<file path="config.mk">
export PLATFORM = ihp-sg13g2
export DESIGN_NAME = qpu_itcm_ctrl
export DESIGN_NICKNAME = d
export VERILOG_FILES = /design/src/rtl/qpu_itcm_ctrl.sv
export SDC_FILE = /design/constraint.sdc
export NUM_CORES = 1
export LEC_CHECK = 0
export BUFFER_PORTS_ARGS = -buffer_cell sg13g2_buf_2
export CAP_MARGIN = 20
export CORE_ASPECT_RATIO = 0.7
export CORE_MARGIN = 20
export CORE_UTILIZATION = 45
export CTS_CLUSTER_DIAMETER = 80
export CTS_CLUSTER_SIZE = 5
export DETAILED_ROUTE_END_ITERATION = 6
export PLACE_DENSITY = 0.87
export REMOVE_ABC_BUFFERS = 1
export SETUP_SLACK_MARGIN = 0.5
export SYNTH_ARGS = -nofsm -noshare
export SYNTH_HDL_FRONTEND = slang
export SYNTH_SLANG_ARGS = --single-unit
</file>
<file path="constraint.sdc">
create_clock -name clk -period 0.9 [get_ports clk]
set_input_delay 0.045 -clock clk [delete_from_list [all_inputs] [get_ports clk]]
set_output_delay 0.045 -clock clk [all_outputs]
set_load 0.1 [all_outputs]
</file>
<file path="src/rtl/qpu_itcm_ctrl.sv">
// rtl/qpu_itcm_ctrl.sv - ITCM SRAM controller arbitrating ext (loader/debug) and IFU ICB ports
//
// Purpose:
//   Shares one single-port SRAM between the instruction fetch unit and an
//   external (loader/debug) ICB master. At most one SRAM access is made per
//   cycle, and the external port has fixed priority. Each port can have one
//   outstanding response. The response arrives one cycle after the command
//   handshake. Read data is held per port, so a stalled response keeps stable
//   data while the other port keeps using the SRAM.
//
// Ports:
//   clk, rst_n             clock, asynchronous active-low reset
//   ifu_icb_cmd_*          IFU fetch command (valid/ready/addr)
//   ifu_icb_rsp_*          IFU response (valid/ready/rdata)
//   ifu_holdup             SRAM output still holds the last IFU-read word
//   ext_icb_cmd_*          external command (valid/ready/addr/read/wdata/wmask)
//   ext_icb_rsp_*          external response (valid/ready/rdata, 0 for writes)
//   ram_cs/we/addr/wem/din SRAM command side, ram_dout SRAM read data
//
// Configuration:
//   QPU_ITCM_HOLDUP_EN     when defined, builds the holdup flag; otherwise
//                          ifu_holdup is tied to 0.

`ifndef QPU_ITCM_ADDR_WIDTH
`define QPU_ITCM_ADDR_WIDTH 16
`endif
`ifndef QPU_ITCM_DATA_WIDTH
`define QPU_ITCM_DATA_WIDTH 64
`endif

module qpu_itcm_ctrl #(
  parameter int AW = `QPU_ITCM_ADDR_WIDTH,
  parameter int DW = `QPU_ITCM_DATA_WIDTH
) (
  input  logic            clk,
  input  logic            rst_n,

  input  logic            ifu_icb_cmd_valid,
  output logic            ifu_icb_cmd_ready,
  input  logic [AW-1:0]   ifu_icb_cmd_addr,
  output logic            ifu_icb_rsp_valid,
  input  logic            ifu_icb_rsp_ready,
  output logic [DW-1:0]   ifu_icb_rsp_rdata,
  output logic            ifu_holdup,

  input  logic            ext_icb_cmd_valid,
  output logic            ext_icb_cmd_ready,
  input  logic [AW-1:0]   ext_icb_cmd_addr,
  input  logic            ext_icb_cmd_read,
  input  logic [DW-1:0]   ext_icb_cmd_wdata,
  input  logic [DW/8-1:0] ext_icb_cmd_wmask,
  output logic            ext_icb_rsp_valid,
  input  logic            ext_icb_rsp_ready,
  output logic [DW-1:0]   ext_icb_rsp_rdata,

  output logic            ram_cs,
  output logic            ram_we,
  output logic [AW-4:0]   ram_addr,
  output logic [DW/8-1:0] ram_wem,
  output logic [DW-1:0]   ram_din,
  input  logic [DW-1:0]   ram_dout
);

  // Per-port response state
  logic          ifu_pend_q, ifu_pend_d;
  logic          ifu_first_q;
  logic [DW-1:0] ifu_hold_q;
  logic          ext_pend_q, ext_pend_d;
  logic          ext_first_q;
  logic          ext_rd_q;
  logic [DW-1:0] ext_hold_q;

  logic ifu_rsp_hs, ext_rsp_hs;
  logic ifu_free, ext_free;
  logic ifu_cmd_hs, ext_cmd_hs;
  logic [DW-1:0] ifu_rdata_raw, ext_rdata_raw;

  // The byte offset within a word is not needed to address the SRAM
  logic unused_addr_lsbs;
  assign unused_addr_lsbs = ^{ifu_icb_cmd_addr[2:0], ext_icb_cmd_addr[2:0]};

  // A slot is reusable in the same cycle its response handshakes,
  // which allows back-to-back commands without a bubble.
  assign ifu_rsp_hs = ifu_pend_q & ifu_icb_rsp_ready;
  assign ext_rsp_hs = ext_pend_q & ext_icb_rsp_ready;
  assign ifu_free   = ~ifu_pend_q | ifu_rsp_hs;
  assign ext_free   = ~ext_pend_q | ext_rsp_hs;

  // External port always wins. IFU is locked out whenever ext requests,
  // even if ext itself is stalled by its own full slot.
  assign ext_icb_cmd_ready = ext_icb_cmd_valid & ext_free;
  assign ifu_icb_cmd_ready = ~ext_icb_cmd_valid & ifu_free;

  assign ext_cmd_hs = ext_icb_cmd_valid & ext_icb_cmd_ready;
  assign ifu_cmd_hs = ifu_icb_cmd_valid & ifu_icb_cmd_ready;

  // SRAM command; chip select is also suppressed during reset
  assign ram_cs   = rst_n & (ext_cmd_hs | ifu_cmd_hs);
  assign ram_we   = ram_cs & ext_cmd_hs & ~ext_icb_cmd_read;
  assign ram_wem  = ram_we ? ext_icb_cmd_wmask : '0;
  assign ram_din  = ext_icb_cmd_wdata;
  assign ram_addr = ext_icb_cmd_valid ? ext_icb_cmd_addr[AW-1:3]
                                      : ifu_icb_cmd_addr[AW-1:3];

  assign ifu_pend_d = ifu_cmd_hs | (ifu_pend_q & ~ifu_rsp_hs);
  assign ext_pend_d = ext_cmd_hs | (ext_pend_q & ~ext_rsp_hs);

  always_ff @(posedge clk or negedge rst_n) begin
    if (!rst_n) begin
      ifu_pend_q  <= 1'b0;
      ifu_first_q <= 1'b0;
      ext_pend_q  <= 1'b0;
      ext_first_q <= 1'b0;
      ext_rd_q    <= 1'b0;
    end else begin
      ifu_pend_q  <= ifu_pend_d;
      ifu_first_q <= ifu_cmd_hs;
      ext_pend_q  <= ext_pend_d;
      ext_first_q <= ext_cmd_hs;
      if (ext_cmd_hs) begin
        ext_rd_q <= ext_icb_cmd_read;
      end
    end
  end

  // The holding registers carry data only and are not reset. They capture
  // the SRAM output in the first response cycle, because a later access
  // by the other port overwrites ram_dout.
  always_ff @(posedge clk) begin
    if (ifu_first_q) begin
      ifu_hold_q <= ram_dout;
    end
    if (ext_first_q) begin
      ext_hold_q <= ram_dout;
    end
  end

  assign ifu_rdata_raw = ifu_first_q ? ram_dout : ifu_hold_q;
  assign ext_rdata_raw = ext_first_q ? ram_dout : ext_hold_q;

  assign ifu_icb_rsp_valid = ifu_pend_q;
  assign ifu_icb_rsp_rdata = ifu_rdata_raw;
  assign ext_icb_rsp_valid = ext_pend_q;
  assign ext_icb_rsp_rdata = ext_rd_q ? ext_rdata_raw : '0;

`ifdef QPU_ITCM_HOLDUP_EN
  // Arbitration keeps the IFU and ext handshakes mutually exclusive,
  // so set and clear never collide.
  logic holdup_q, holdup_d;

  always_comb begin
    holdup_d = holdup_q;
    if (ifu_cmd_hs) begin
      holdup_d = 1'b1;
    end else if (ext_cmd_hs) begin
      holdup_d = 1'b0;
    end
  end

  always_ff @(posedge clk or negedge rst_n) begin
    if (!rst_n) begin
      holdup_q <= 1'b0;
    end else begin
      holdup_q <= holdup_d;
    end
  end

  assign ifu_holdup = holdup_q;
`else
  assign ifu_holdup = 1'b0;
`endif

endmodule

</file>
* Word-level counts from Yosys, hierarchy flattened
Cells that the tools add are included.
** Word-level totals
- Register bits :: 133
- Latch bits :: 0
- Bits in writable memories :: 0
- Memory bits (read-only) :: 0
- Input bits :: 175
- Output and inout port bits :: 220
- Word-level logic and storage cells :: 34
- Memories kept :: 0
** Operators by class
- Add/sub/neg operators :: 0
- Multiply operators :: 0
- Div/mod/pow operators :: 0
- Order comparisons :: 0
- Eq/ne operators :: 0
- Shift operators :: 0
- Muxes and demuxes :: 5
- Bitwise gates (word level) :: 22
- Reduce and logical (&&, ||, !) cells :: 0
** Operators with widths (number)
- 2-to-1 mux 64 bit :: 3
- 2-to-1 mux 13 bit :: 1
- AND 1 bit :: 11
- 2-to-1 mux 8 bit :: 1
- NOT 1 bit :: 6
- bitwise OR 1 bit :: 5

* Longest topological paths before layout
Gate-level depths: netlist (run 1).
- Depth after elaboration :: 9
- Gate-level depth with buffers :: 4
- Gate-level depth less buffers :: 3

* Worst setup path before layout (run 1)
OpenSTA, ideal clock, no wires.
- Kind :: reg-to-output
- From :: register ifu_pend_q, in the netlist ifu_icb_rsp_valid
- To :: output port ram_cs
- Arrival time :: 1.227 ns
- Required time :: 0.855 ns
- Path slack :: -0.372 ns
- Stages on the path, launching flop included :: 4
- Buffers on the path :: 0
- Cell sequence :: dfrbpq_1 > nand2b_1 > a22oi_1 > nor2b_1
** On the way
- Word-level cells in the longest chain between the ends :: 6
- Elaborated cells on any way between the ends :: 7
- Those cells by class :: bitwise: 7
** RTL lines
- from (decl) :: line 65 : logic ifu_pend_q, ifu_pend_d;
- from (signal assigned) :: line 116 : ifu_pend_q <= ifu_pend_d;
- AND 1 bit / NOT 1 bit (equally long branches) :: line 84, 86
- bitwise OR 1 bit (*) :: line 86 : assign ifu_free = ~ifu_pend_q | ifu_rsp_hs;
- AND 1 bit (*) :: line 92 : assign ifu_icb_cmd_ready = ~ext_icb_cmd_valid & ifu_free;
- AND 1 bit (*) :: line 95 : assign ifu_cmd_hs = ifu_icb_cmd_valid & ifu_icb_cmd_ready;
- bitwise OR 1 bit (*) :: line 98 : assign ram_cs = rst_n & (ext_cmd_hs | ifu_cmd_hs);
- AND 1 bit (*) :: line 98
- to (decl) :: line 56 : output logic ram_cs,
Every way passes the cells marked *; elsewhere a longest branch is shown, timed or not.

* Final worst setup path (run 1)
- From :: register ext_first_q
- To :: output port ext_icb_rsp_rdata[42]
** On the way
- Word-level cells in the longest chain between the ends :: 2
** RTL lines
- from (decl) :: line 69 : logic ext_first_q;
- from (signal assigned) :: line 119 : ext_first_q <= ext_cmd_hs;
- 2-to-1 mux 64 bit
- named net ext_rdata_raw[42] :: line 76 : logic [DW-1:0] ifu_rdata_raw, ext_rdata_raw;
- 2-to-1 mux 64 bit :: line 144 : assign ext_icb_rsp_rdata = ext_rd_q ? ext_rdata_raw : '0;
- to (decl) :: line 54 : output logic [DW-1:0] ext_icb_rsp_rdata,
The timed path passes the listed nets, and every way through them passes these cells.

==> key figures, run 1 <==
Status
  – Status: finished, violations left
  – Violated checks: negative hold slack, max-fanout violations, negative setup slack

Die
  – Well Taps: 0
  – Core area: 23100 sq um
  – Die X: 225 microns
  – Die area: 38100 sq um
  – Initial core utilization: between 40% and 50%
  – FP Rows: 33
  – Die Span Y: ~170 microns
  – I/O pin cnt: 395

Power
  – Comb pwr share: 38.1%
  – VDD IR max: 15400 uV
  – Static leakage: 0.474 uW
  – Switching share of power: a little under a third
  – Psw: 8580 uW
  – Clock Power Share: ~28%
  – Cell Pwr Density: 1250 nW/um^2
  – Total power: ~28000 uW
  – Int Power: 19400 uW
  – Flop pwr share: 33.6%

Setup path
  – Highest-delay cell along the critical path: dfrbpq_2
  – Buf/Inv on CP: 4
  – Worst stage delay on the critical path: 220 ps
  – CP startpoint kind: flip-flop
  – CP top delay family: buffers and inverters
  – Worst EP arrival: between 1000 and 1500 ps
  – CP Capture Type: output port
  – Required @ worst endpoint: 850 ps
  – WS Path Type: reg -> out
  – Crit path cell chain: buf_8 -> buf_16 -> buf_2 -> mux2_1 -> and2_2 -> buf_16
  – CP Max Fanout: 8
  – Critical path's most frequent cell: buf_16

Finish
  – # nets final: 1104
  – Non-Filler Instances: 932
  – Register area: 6520 sq um
  – Inserted Diodes: 0
  – Layout Area Growth over Synthesis: 107%
  – FILL cells: 219
  – Share of cells above drive strength 1: roughly 57%
  – Final core occ: 97.0%
  – Multi-input gate area: between 3000 and 4000 sq um

Route
  – # DRC: 0
  – DRT Metal2 WL: 26500 microns
  – Final wirelength: 57400 microns
  – Wire per inst: 61.6 microns
  – Final antenna-violating net count: 0
  – First DRT Iteration DRCs: 668
  – DR pass1 iterations: 4
  – Max layer used: Metal5
  – Routed vias: about 6300
  – Wire length on Metal4: around 5500 microns
  – Metal3 wire len: 23100 microns
  – Number of vias per cell: 6.72

Clock network
  – Hold buffer count at CTS: 2
  – Worst-skew pair later-pin latency: 380 ps
  – Root buf cell: buf_8
  – H-tree lvl count: 5
  – # clock sinks: 133
  – CTS tree: done
  – Clock slew at reported path FFs: 30 ps
  – Total CTS buffers: between 40 and 50
  – CTS Buffer Depth: 3

STA
  – Final count of pins violating max slew: 0
  – Post-route minimum period: 1370 ps
  – Final worst-path cycle share: 153%
  – Skew final: 8.04 ps
  – Hold Slack: -87.4 ps
  – Setup_tns: -49480 ps
  – Peak Freq: 728 MHz
  – Least-Margin Pin Slew: around 230 ps
  – Unrepaired setup endpoints after global routing: true
  – Final setup violation count: 158
  – Slew margin rel.: 90.8%
  – Hold Vio Cnt, Final: 93
  – Max-fanout violation count: 1
  – PnR worst setup slack: -473 ps

Place
  – Final HPWL from detailed placement: 32500 microns
  – Placed Instances: 795
  – Gp weighted congestion: 0.595
  – IO buf count: around 260
  – Pre-CTS setup slack: -287 ps

Yosys
  – Top post-synthesis cells by area: dfrbpq_1 60%, mux2_1 24%, and2_1 6.2%
  – Post-synth top cells: 142 x mux2_1, 133 x dfrbpq_1, 74 x and2_1
  – Unique masters post-synth: 18
  – Post-Syn Instances: 453
  – Syn Area/Cell: between 20 and 25 sq um
  – Top cell type's share of synthesized area: about three fifths
  – Count leader, synth: mux2_1
  – Synth Register Bits: 133
  – Yosys warning total: 1
  – Synth Flop Type: dfrbpq_1
  – Sequential share of the synthesized area: 60.4%
  – Synthesized area: 10800 sq um
  – Yosys top cell by area: dfrbpq_1

Global route
  – Largest net degree at the start of global routing: 17
  – Total gr overflow: 0
  – Vias in the first global route: 5975
  – First-pass GRT wire length: 67600 microns
  – Global Route Usage Sum: around 18%
  – Initial antenna violation count: 0

Hold path
  – Min-delay worst type: in -> reg

Job
  – Max-cap violations: 0
[sequential cells by signal, indices dropped and copies added (netlist names)]
name	count
ifu_first_q	1
ifu_icb_rsp_valid	1
ext_hold_q	64
ext_icb_rsp_valid	1
ext_rd_q	1
ext_first_q	1
ifu_hold_q	64
[final timing paths]
check,from,endpoint,slack (ps),depth (start not counted)
min in group asynchronous,rst_n,ext_icb_rsp_valid,130,2
setup reg to reg,ext_first_q,ext_hold_q[42],-140,6
hold / removal,ram_dout[4],ext_hold_q[4],-90,2
hold reg to reg,ext_hold_q[4],ext_hold_q[4],340,1
max in group asynchronous,rst_n,ifu_icb_rsp_valid,750,2
setup / recovery,ext_first_q,ext_icb_rsp_rdata[42],-470,6
[power by group through the flow]
stage / Combinational [uW] / Clock, uW / Sequential [uW]
after floorplan: 4460 / 0 / 9330
after global placement: 9350 / 0 / 9250
final: 10700 / 7900 / 9390
after global routing: 10800 / 8120 / 9420
after detailed placement: 9510 / 0 / 9310
after CTS: 10000 / 7570 / 9290
[final cells by class]
class / instances / area share [%]
repair buffers: 387 / 43.4
clock inverters: 5 / 0.122
flip-flops and latches: 133 / 29.2
inverters: 4 / 0.122
multi-input cells: 225 / 16.2
clock buffers: 49 / 6.73
tie cells: 129 / 4.19
[cell usage in the layout, fill, tap and decap left out, types with 2 or more instances in the layout]
cell | netlist | final
dlygate4sd3_1 | 0 | 2
nand2_2 | 0 | 2
inv_1 | 4 | 8
buf_4 | 7 | 5
nand2b_2 | 1 | 2
dfrbpq_2 | 0 | 2
buf_1 | 66 | 62
and2_2 | 0 | 73
dfrbpq_1 | 133 | 131
mux2_2 | 0 | 79
buf_16 | 1 | 176
buf_8 | 9 | 65
buf_2 | 6 | 126
tiehi | 1 | 128
mux2_1 | 142 | 63
nor2b_1 | 2 | 2
[routing by layer]
layer,global-route usage [%],vias up
Metal3,26.2,537
Metal5,2.33,-
Metal1,-,2391
Metal4,2.10,58
Metal2,41.7,3280
[worst register-to-register path, stage delays in order, from the launching register on]
cell	delay (ps)
dfrbpq_2	220
buf_8	90
buf_16	80
buf_2	110
mux2_1	220
buf_1	120
buf_1	80
[kinds of logic (layout without fill, tap and decap cells)]
group                  after synthesis  in the layout  synth area share (%)
AO/OA/AOI/OAI                        2              2                 0.185
AND/OR/NAND/NOR                     81             81                  6.88
other                                2            129                 0.135
flip-flops                         133            133                  60.4
multiplexers                       142            142                  23.9
buffers and inverters               93            445                  8.48
[metrics by stage]
step           hold slack [ps]  instance area (sq um)
2_1_floorplan             90.0                  10800
3_3_place_gp              90.4                  19000
3_5_place_dp              90.4                  19000
4_1_cts                   -125                  21600
5_1_grt                   -106                  22400
6_report                 -87.4                  22400
[timing repair]
item,in CTS,in global routing
setup buffers,31,50
gates resized for setup,184,73
endpoints found under the setup margin,288,288
pin swaps,17,23
hold endpoints to repair,129,110
Note: power is estimated with default switching activity, not from simulation.
==> run 2: changes to the inputs <==
--- a/config.mk
+++ b/config.mk
@@ -5,7 +5,6 @@
 export SDC_FILE = /design/constraint.sdc
 export NUM_CORES = 1
 export LEC_CHECK = 0
-export BUFFER_PORTS_ARGS = -buffer_cell sg13g2_buf_2
 export CAP_MARGIN = 20
 export CORE_ASPECT_RATIO = 0.7
 export CORE_MARGIN = 20
@@ -13,7 +12,8 @@
 export CTS_CLUSTER_DIAMETER = 80
 export CTS_CLUSTER_SIZE = 5
 export DETAILED_ROUTE_END_ITERATION = 6
-export PLACE_DENSITY = 0.87
+export DONT_BUFFER_PORTS = 1
+export PLACE_DENSITY = 0.67
 export REMOVE_ABC_BUFFERS = 1
 export SETUP_SLACK_MARGIN = 0.5
 export SYNTH_ARGS = -nofsm -noshare
==> key figures, run 2 (synthesized netlist as in run 1, its figures left out) <==
Status
  – Status: finished, violations left
  – Violated checks: negative hold slack, max-fanout violations, negative setup slack

Clock network
  – CTS Buffer Depth: 3
  – Hold buffer count at CTS: 4
  – Worst-skew pair later-pin latency: about 370 ps
  – Clock slew at reported path FFs: 20 ps
  – Total CTS buffers: 49
  – # clock sinks: about 130
  – Root buf cell: buf_8
  – CTS tree: done
  – H-tree lvl count: 5

Power
  – VDD IR max: 21100 uV
  – Flop pwr share: between 30% and 40%
  – Cell Pwr Density: 1330 nW/um^2
  – Clock Power Share: around 30%
  – Int Power: 17800 uW
  – Switching share of power: 29.7%
  – Static leakage: 0.546 uW
  – Comb pwr share: approximately 33%
  – Psw: ~7500 uW

STA
  – Post-route minimum period: about 1300 ps
  – Least-Margin Pin Slew: 211 ps
  – Final count of pins violating max slew: 0
  – Hold Vio Cnt, Final: between 100 and 150
  – Max-fanout violation count: 1
  – PnR worst setup slack: -353 ps
  – Peak Freq: 798 MHz
  – Hold Slack: -172 ps
  – Slew margin rel.: 91.6%
  – Final setup violation count: 149
  – Unrepaired setup endpoints after global routing: true
  – Final worst-path cycle share: 139%
  – Skew final: ~12 ps

Route
  – Wire per inst: 46.7 microns
  – # DRC: 0
  – DRT Metal2 WL: around 20000 microns
  – Number of vias per cell: 5.77
  – Wire length on Metal4: 1740 microns
  – First DRT Iteration DRCs: about 210
  – Final wirelength: 41400 microns
  – DR pass1 iterations: 4
  – Routed vias: 5115
  – Metal3 wire len: 17500 microns
  – Final antenna-violating net count: 0

Finish
  – Layout Area Growth over Synthesis: 76.2%
  – # nets final: about 1100
  – Inserted Diodes: 0
  – Most common cell after layout, fill and taps aside: buf_8
  – Most frequent cells in the layout: 180 x buf_8, 129 x dfrbpq_1, 128 x tiehi
  – Biggest regs: ext_hold_q: 64 flops, ifu_hold_q: 64 flops
  – FILL cells: 630
  – Share of cells above drive strength 1: 35.0%
  – Final core occ: 82.4%

Setup path
  – CP Capture Type: output port
  – Required @ worst endpoint: ~850 ps
  – Crit path cell chain: buf_8 -> buf_16 -> mux2_1 -> and2_1 -> buf_8
  – Worst stage delay on the critical path: 220 ps
  – Highest-delay cell along the critical path: dfrbpq_2
  – Reg2reg start: ext_icb_rsp_valid
  – CP startpoint kind: flip-flop
  – Critical path startpoint: ext_first_q
  – Critical path's most frequent cell: buf_8
  – WS Path Type: reg -> out
  – Cell count of the worst reg-to-reg path: 9
  – Worst EP arrival: 1210 ps
  – CP Max Fanout: 8

Global route
  – Global Route Usage Sum: 12.9%
  – GRT busiest layer: Metal2
  – Largest net degree at the start of global routing: 17
  – GR Util Metal2: 28.1%
  – First-pass GRT wire length: 51300 microns
  – Grt Metal4 use: 0.187%
  – Vias in the first global route: 5287
  – Metal3 Track Usage GR: 20.9%
  – Total gr overflow: 0
  – Initial antenna violation count: 0

Die
  – Die X: about 230 microns
  – Initial core utilization: 46.8%
  – Die area: around 38000 sq um
  – I/O pin cnt: 395
  – FP Rows: 33
  – Well Taps: 0
  – Die Span Y: 170 microns
  – Core area: 23100 sq um

Hold path
  – Min-delay worst type: in -> reg
  – HP Start: ram_dout[54]
  – Hold Crit Depth: 1

Place
  – Final HPWL from detailed placement: 26500 microns
  – Gp weighted congestion: 0.581
  – IO buf count: 0

Job
  – Max-cap violations: 0
==> run 2: changes by cell type in the layout (fill, tap and decap cells not counted), sizes merged <==
cell,delta
buf,-48
dlygate4sd2,+1
dlygate4sd3,+1
==> run 2: critical path: cells and delay by family (launching register included) <==
kind | cells | cell delay [ps]
buffers and inverters | 3 | 300
DFF | 1 | 220
muxes | 1 | 200
and+or+nand+nor | 1 | 120
==> run 2: path summary, 6_finish.rpt <==
check	to	slack, ps
worst max-delay path	ext_icb_rsp_rdata[53]	-350
worst min-delay path	ext_hold_q[54]	-170
worst max register to register	ext_rd_q	-210
worst min register to register	ext_hold_q[51]	320
max in group asynchronous	ext_first_q	540
min in group asynchronous	ifu_first_q	330
==> run 2: per-layer routing <==
layer   up-vias  part of all wire [%]
Metal2     2573                    48
Metal3      214                    42
Metal5        -                   5.3
Metal4       30                   4.2
Metal1     2298                     -
==> run 2: area by class of cell <==
type                       instances  area, sq um  share of cell area, %
sequential                       133         6520                   34.3
clock inverter                     5         27.2                  0.143
inverter                           4         27.2                  0.143
timing repair buffer             341         6560                   34.5
tie                              129          936                   4.93
clock buffer                      49         1500                   7.92
multi-input combinational        225         3430                   18.0
==> run 2: metrics by stage <==
step | power (uW) | setup TNS [ps] | setup WS, ps | cell area [sq um] | instances
6_report | 25300 | -38950 | -353 | 19000 | 886
5_1_grt | 25900 | -48640 | -421 | 19000 | 886
4_1_cts | 24500 | -38580 | -330 | 18000 | 833
3_5_place_dp | 15900 | -452 | -31.3 | 14300 | 689
3_3_place_gp | 15900 | 0 | 1.08 | 14300 | 689
2_1_floorplan | 13800 | -215340 | -995 | 10800 | 491
==> run 2: timing repair <==
item,in CTS,in global routing
resized for setup,166,76
setup buffers,86,53
pin swaps,19,3
gates cloned,0,0
hold endpoints to repair,138,127
setup endpoints to repair,288,286
==> run 2: power groups by stage <==
stage	registers [uW]	clock network, uW	logic [uW]
after floorplan	9330	0	4460
after global placement	9260	0	6590
after detailed placement	9290	0	6640
after CTS	9250	7470	7750
after global routing	9330	7890	8640
final	9280	7580	8400
==> run 3: changes to the inputs <==
--- a/config.mk
+++ b/config.mk
@@ -15,7 +15,7 @@
 export DONT_BUFFER_PORTS = 1
 export PLACE_DENSITY = 0.67
 export REMOVE_ABC_BUFFERS = 1
-export SETUP_SLACK_MARGIN = 0.5
+export SETUP_SLACK_MARGIN = 0.2
 export SYNTH_ARGS = -nofsm -noshare
 export SYNTH_HDL_FRONTEND = slang
 export SYNTH_SLANG_ARGS = --single-unit
==> key figures, run 3 (synthesized netlist as in run 1, its figures left out) <==
Status
  – Status: finished, violations left
  – Violated checks: negative hold slack, max-fanout violations, negative setup slack

Route
  – Wire per inst: 45.8 microns
  – Wire length on Metal4: 1040 microns
  – DRT Metal2 WL: 19600 microns
  – DR pass1 iterations: 4
  – Number of vias per cell: 5.71
  – Final wirelength: 40400 microns
  – Routed vias: ~5000
  – Metal3 wire len: between 15000 and 20000 microns
  – Final antenna-violating net count: 0
  – # DRC: 0
  – First DRT Iteration DRCs: approximately 270

Die
  – I/O pin cnt: 395
  – Initial core utilization: 46.8%
  – FP Rows: 33
  – Core area: 23100 sq um
  – Well Taps: 0
  – Die Span Y: 170 microns
  – Die X: between 200 and 250 microns
  – Die area: 38100 sq um

Finish
  – Layout Area Growth over Synthesis: 74.3%
  – Share of cells above drive strength 1: 34.4%
  – Non-Filler Instances: 882
  – Inserted Diodes: 0
  – Biggest regs: ext_hold_q: 64 flops, ifu_hold_q: 64 flops
  – Most common cell after layout, fill and taps aside: buf_8
  – # nets final: 1054
  – Most frequent cells in the layout: 169 x buf_8, 132 x mux2_1, 129 x dfrbpq_1
  – Final Cell Area: 18800 sq um

Clock network
  – Root buf cell: buf_8
  – CTS Buffer Depth: 3
  – CTS tree: done
  – Hold buffer count at CTS: 4
  – # clock sinks: 133
  – Worst-skew pair later-pin latency: 360 ps
  – Total CTS buffers: 49
  – Clock slew at reported path FFs: 20 ps
  – H-tree lvl count: 5

Job
  – Max-cap violations: 0

Place
  – Gp weighted congestion: 0.581
  – Pre-CTS setup slack: -31.3 ps
  – Placed Instances: 689
  – Placed cell area: 14300 sq um
  – IO buf count: 0
  – Final HPWL from detailed placement: 26500 microns

Hold path
  – HP Start: ram_dout[3]
  – Min-delay worst type: in -> reg

Power
  – Static leakage: 0.550 uW
  – Cell Pwr Density: 1340 nW/um^2
  – VDD IR max: between 20000 and 25000 uV
  – Total power: 25100 uW

Setup path
  – CP Max Fanout: 7
  – Worst EP arrival: about 1200 ps
  – CP Capture Type: output port
  – WS Path Type: reg -> out
  – Required @ worst endpoint: 850 ps
  – CP startpoint kind: flip-flop
  – Critical path startpoint: ext_first_q
  – Reg2reg start: ext_icb_rsp_valid

STA
  – Final worst-path cycle share: 142%
  – Max-fanout violation count: 1
  – PnR worst setup slack: -377 ps
  – Skew final: 8.15 ps
  – Post-route minimum period: 1280 ps
  – Final setup violation count: roughly 150
  – Hold Vio Cnt, Final: 116
  – Setup_tns: -39190 ps
  – Final count of pins violating max slew: 0
  – Hold Slack: -171 ps
  – Peak Freq: 783 MHz
  – Slew margin rel.: 90.9%
  – Unrepaired setup endpoints after global routing: true
  – Least-Margin Pin Slew: 229 ps

Global route
  – First-pass GRT wire length: ~50000 microns
  – Global Route Usage Sum: 12.5%
  – Initial antenna violation count: 0
  – Largest net degree at the start of global routing: 17
  – Vias in the first global route: 5224
  – Total gr overflow: 0
## run 3: cell count changes in the layout (fill, tap and decap cells not counted), moves of 3 or more
cell,change
buf_8,-11
mux2_1,+5
and2_2,+3
and2_1,-3
mux2_2,-5
buf_2,+8
## run 3: final timing paths
kind | endpoint | slack (ps) | cells past startpoint
max | ext_icb_rsp_rdata[52] | -380 | 5
min | ext_hold_q[3] | -170 | 1
max reg2reg | ext_rd_q | -180 | 10
min reg2reg | ext_hold_q[3] | 320 | 1
max in group asynchronous | ext_first_q | 550 | 1
min in group asynchronous | ifu_icb_rsp_valid | 320 | 1
## run 3: repair_timing
action,4_1_cts,5_1_grt
endpoints found under the hold margin,138,127
pin swaps,19,2
gates resized for setup,146,64
setup buffers,84,51
setup endpoints to repair,257,271
## run 3: stage by stage
step | util [%] | hold slack [ps]
floorplan | - | 90.0
global placement | 61.9 | 90.7
detailed placement | 61.9 | 90.7
CTS | 77.6 | -193
global route | 81.5 | -204
finish | 81.5 | -171
## run 3: final cells by class
cell class	count	area, sq um
Multi-Input combinational cell	225	3420
Inverter	4	27.2
Clock inverter	5	27.2
Tie cell	129	936
Sequential cell	133	6520
Timing Repair Buffer	337	6360
Clock buffer	49	1500
Fill cell	659	4260
## run 3: per-layer routing
metal	track usage, %	share of wire (%)
Metal3	20.7	43
Metal4	0.0584	2.6
Metal2	26.9	49
Metal5	2.73	5.5
## run 3: critical path, stage by stage (launching register included)
cell	delay (ps)
dfrbpq_2	220
buf_8	110
buf_8	90
mux2_1	200
and2_2	130
buf_8	110
## run 3: report_power, final
part	internal (uW)	switching, uW
sequential	9060	222
combinational	3350	4930
clock	5280	2260
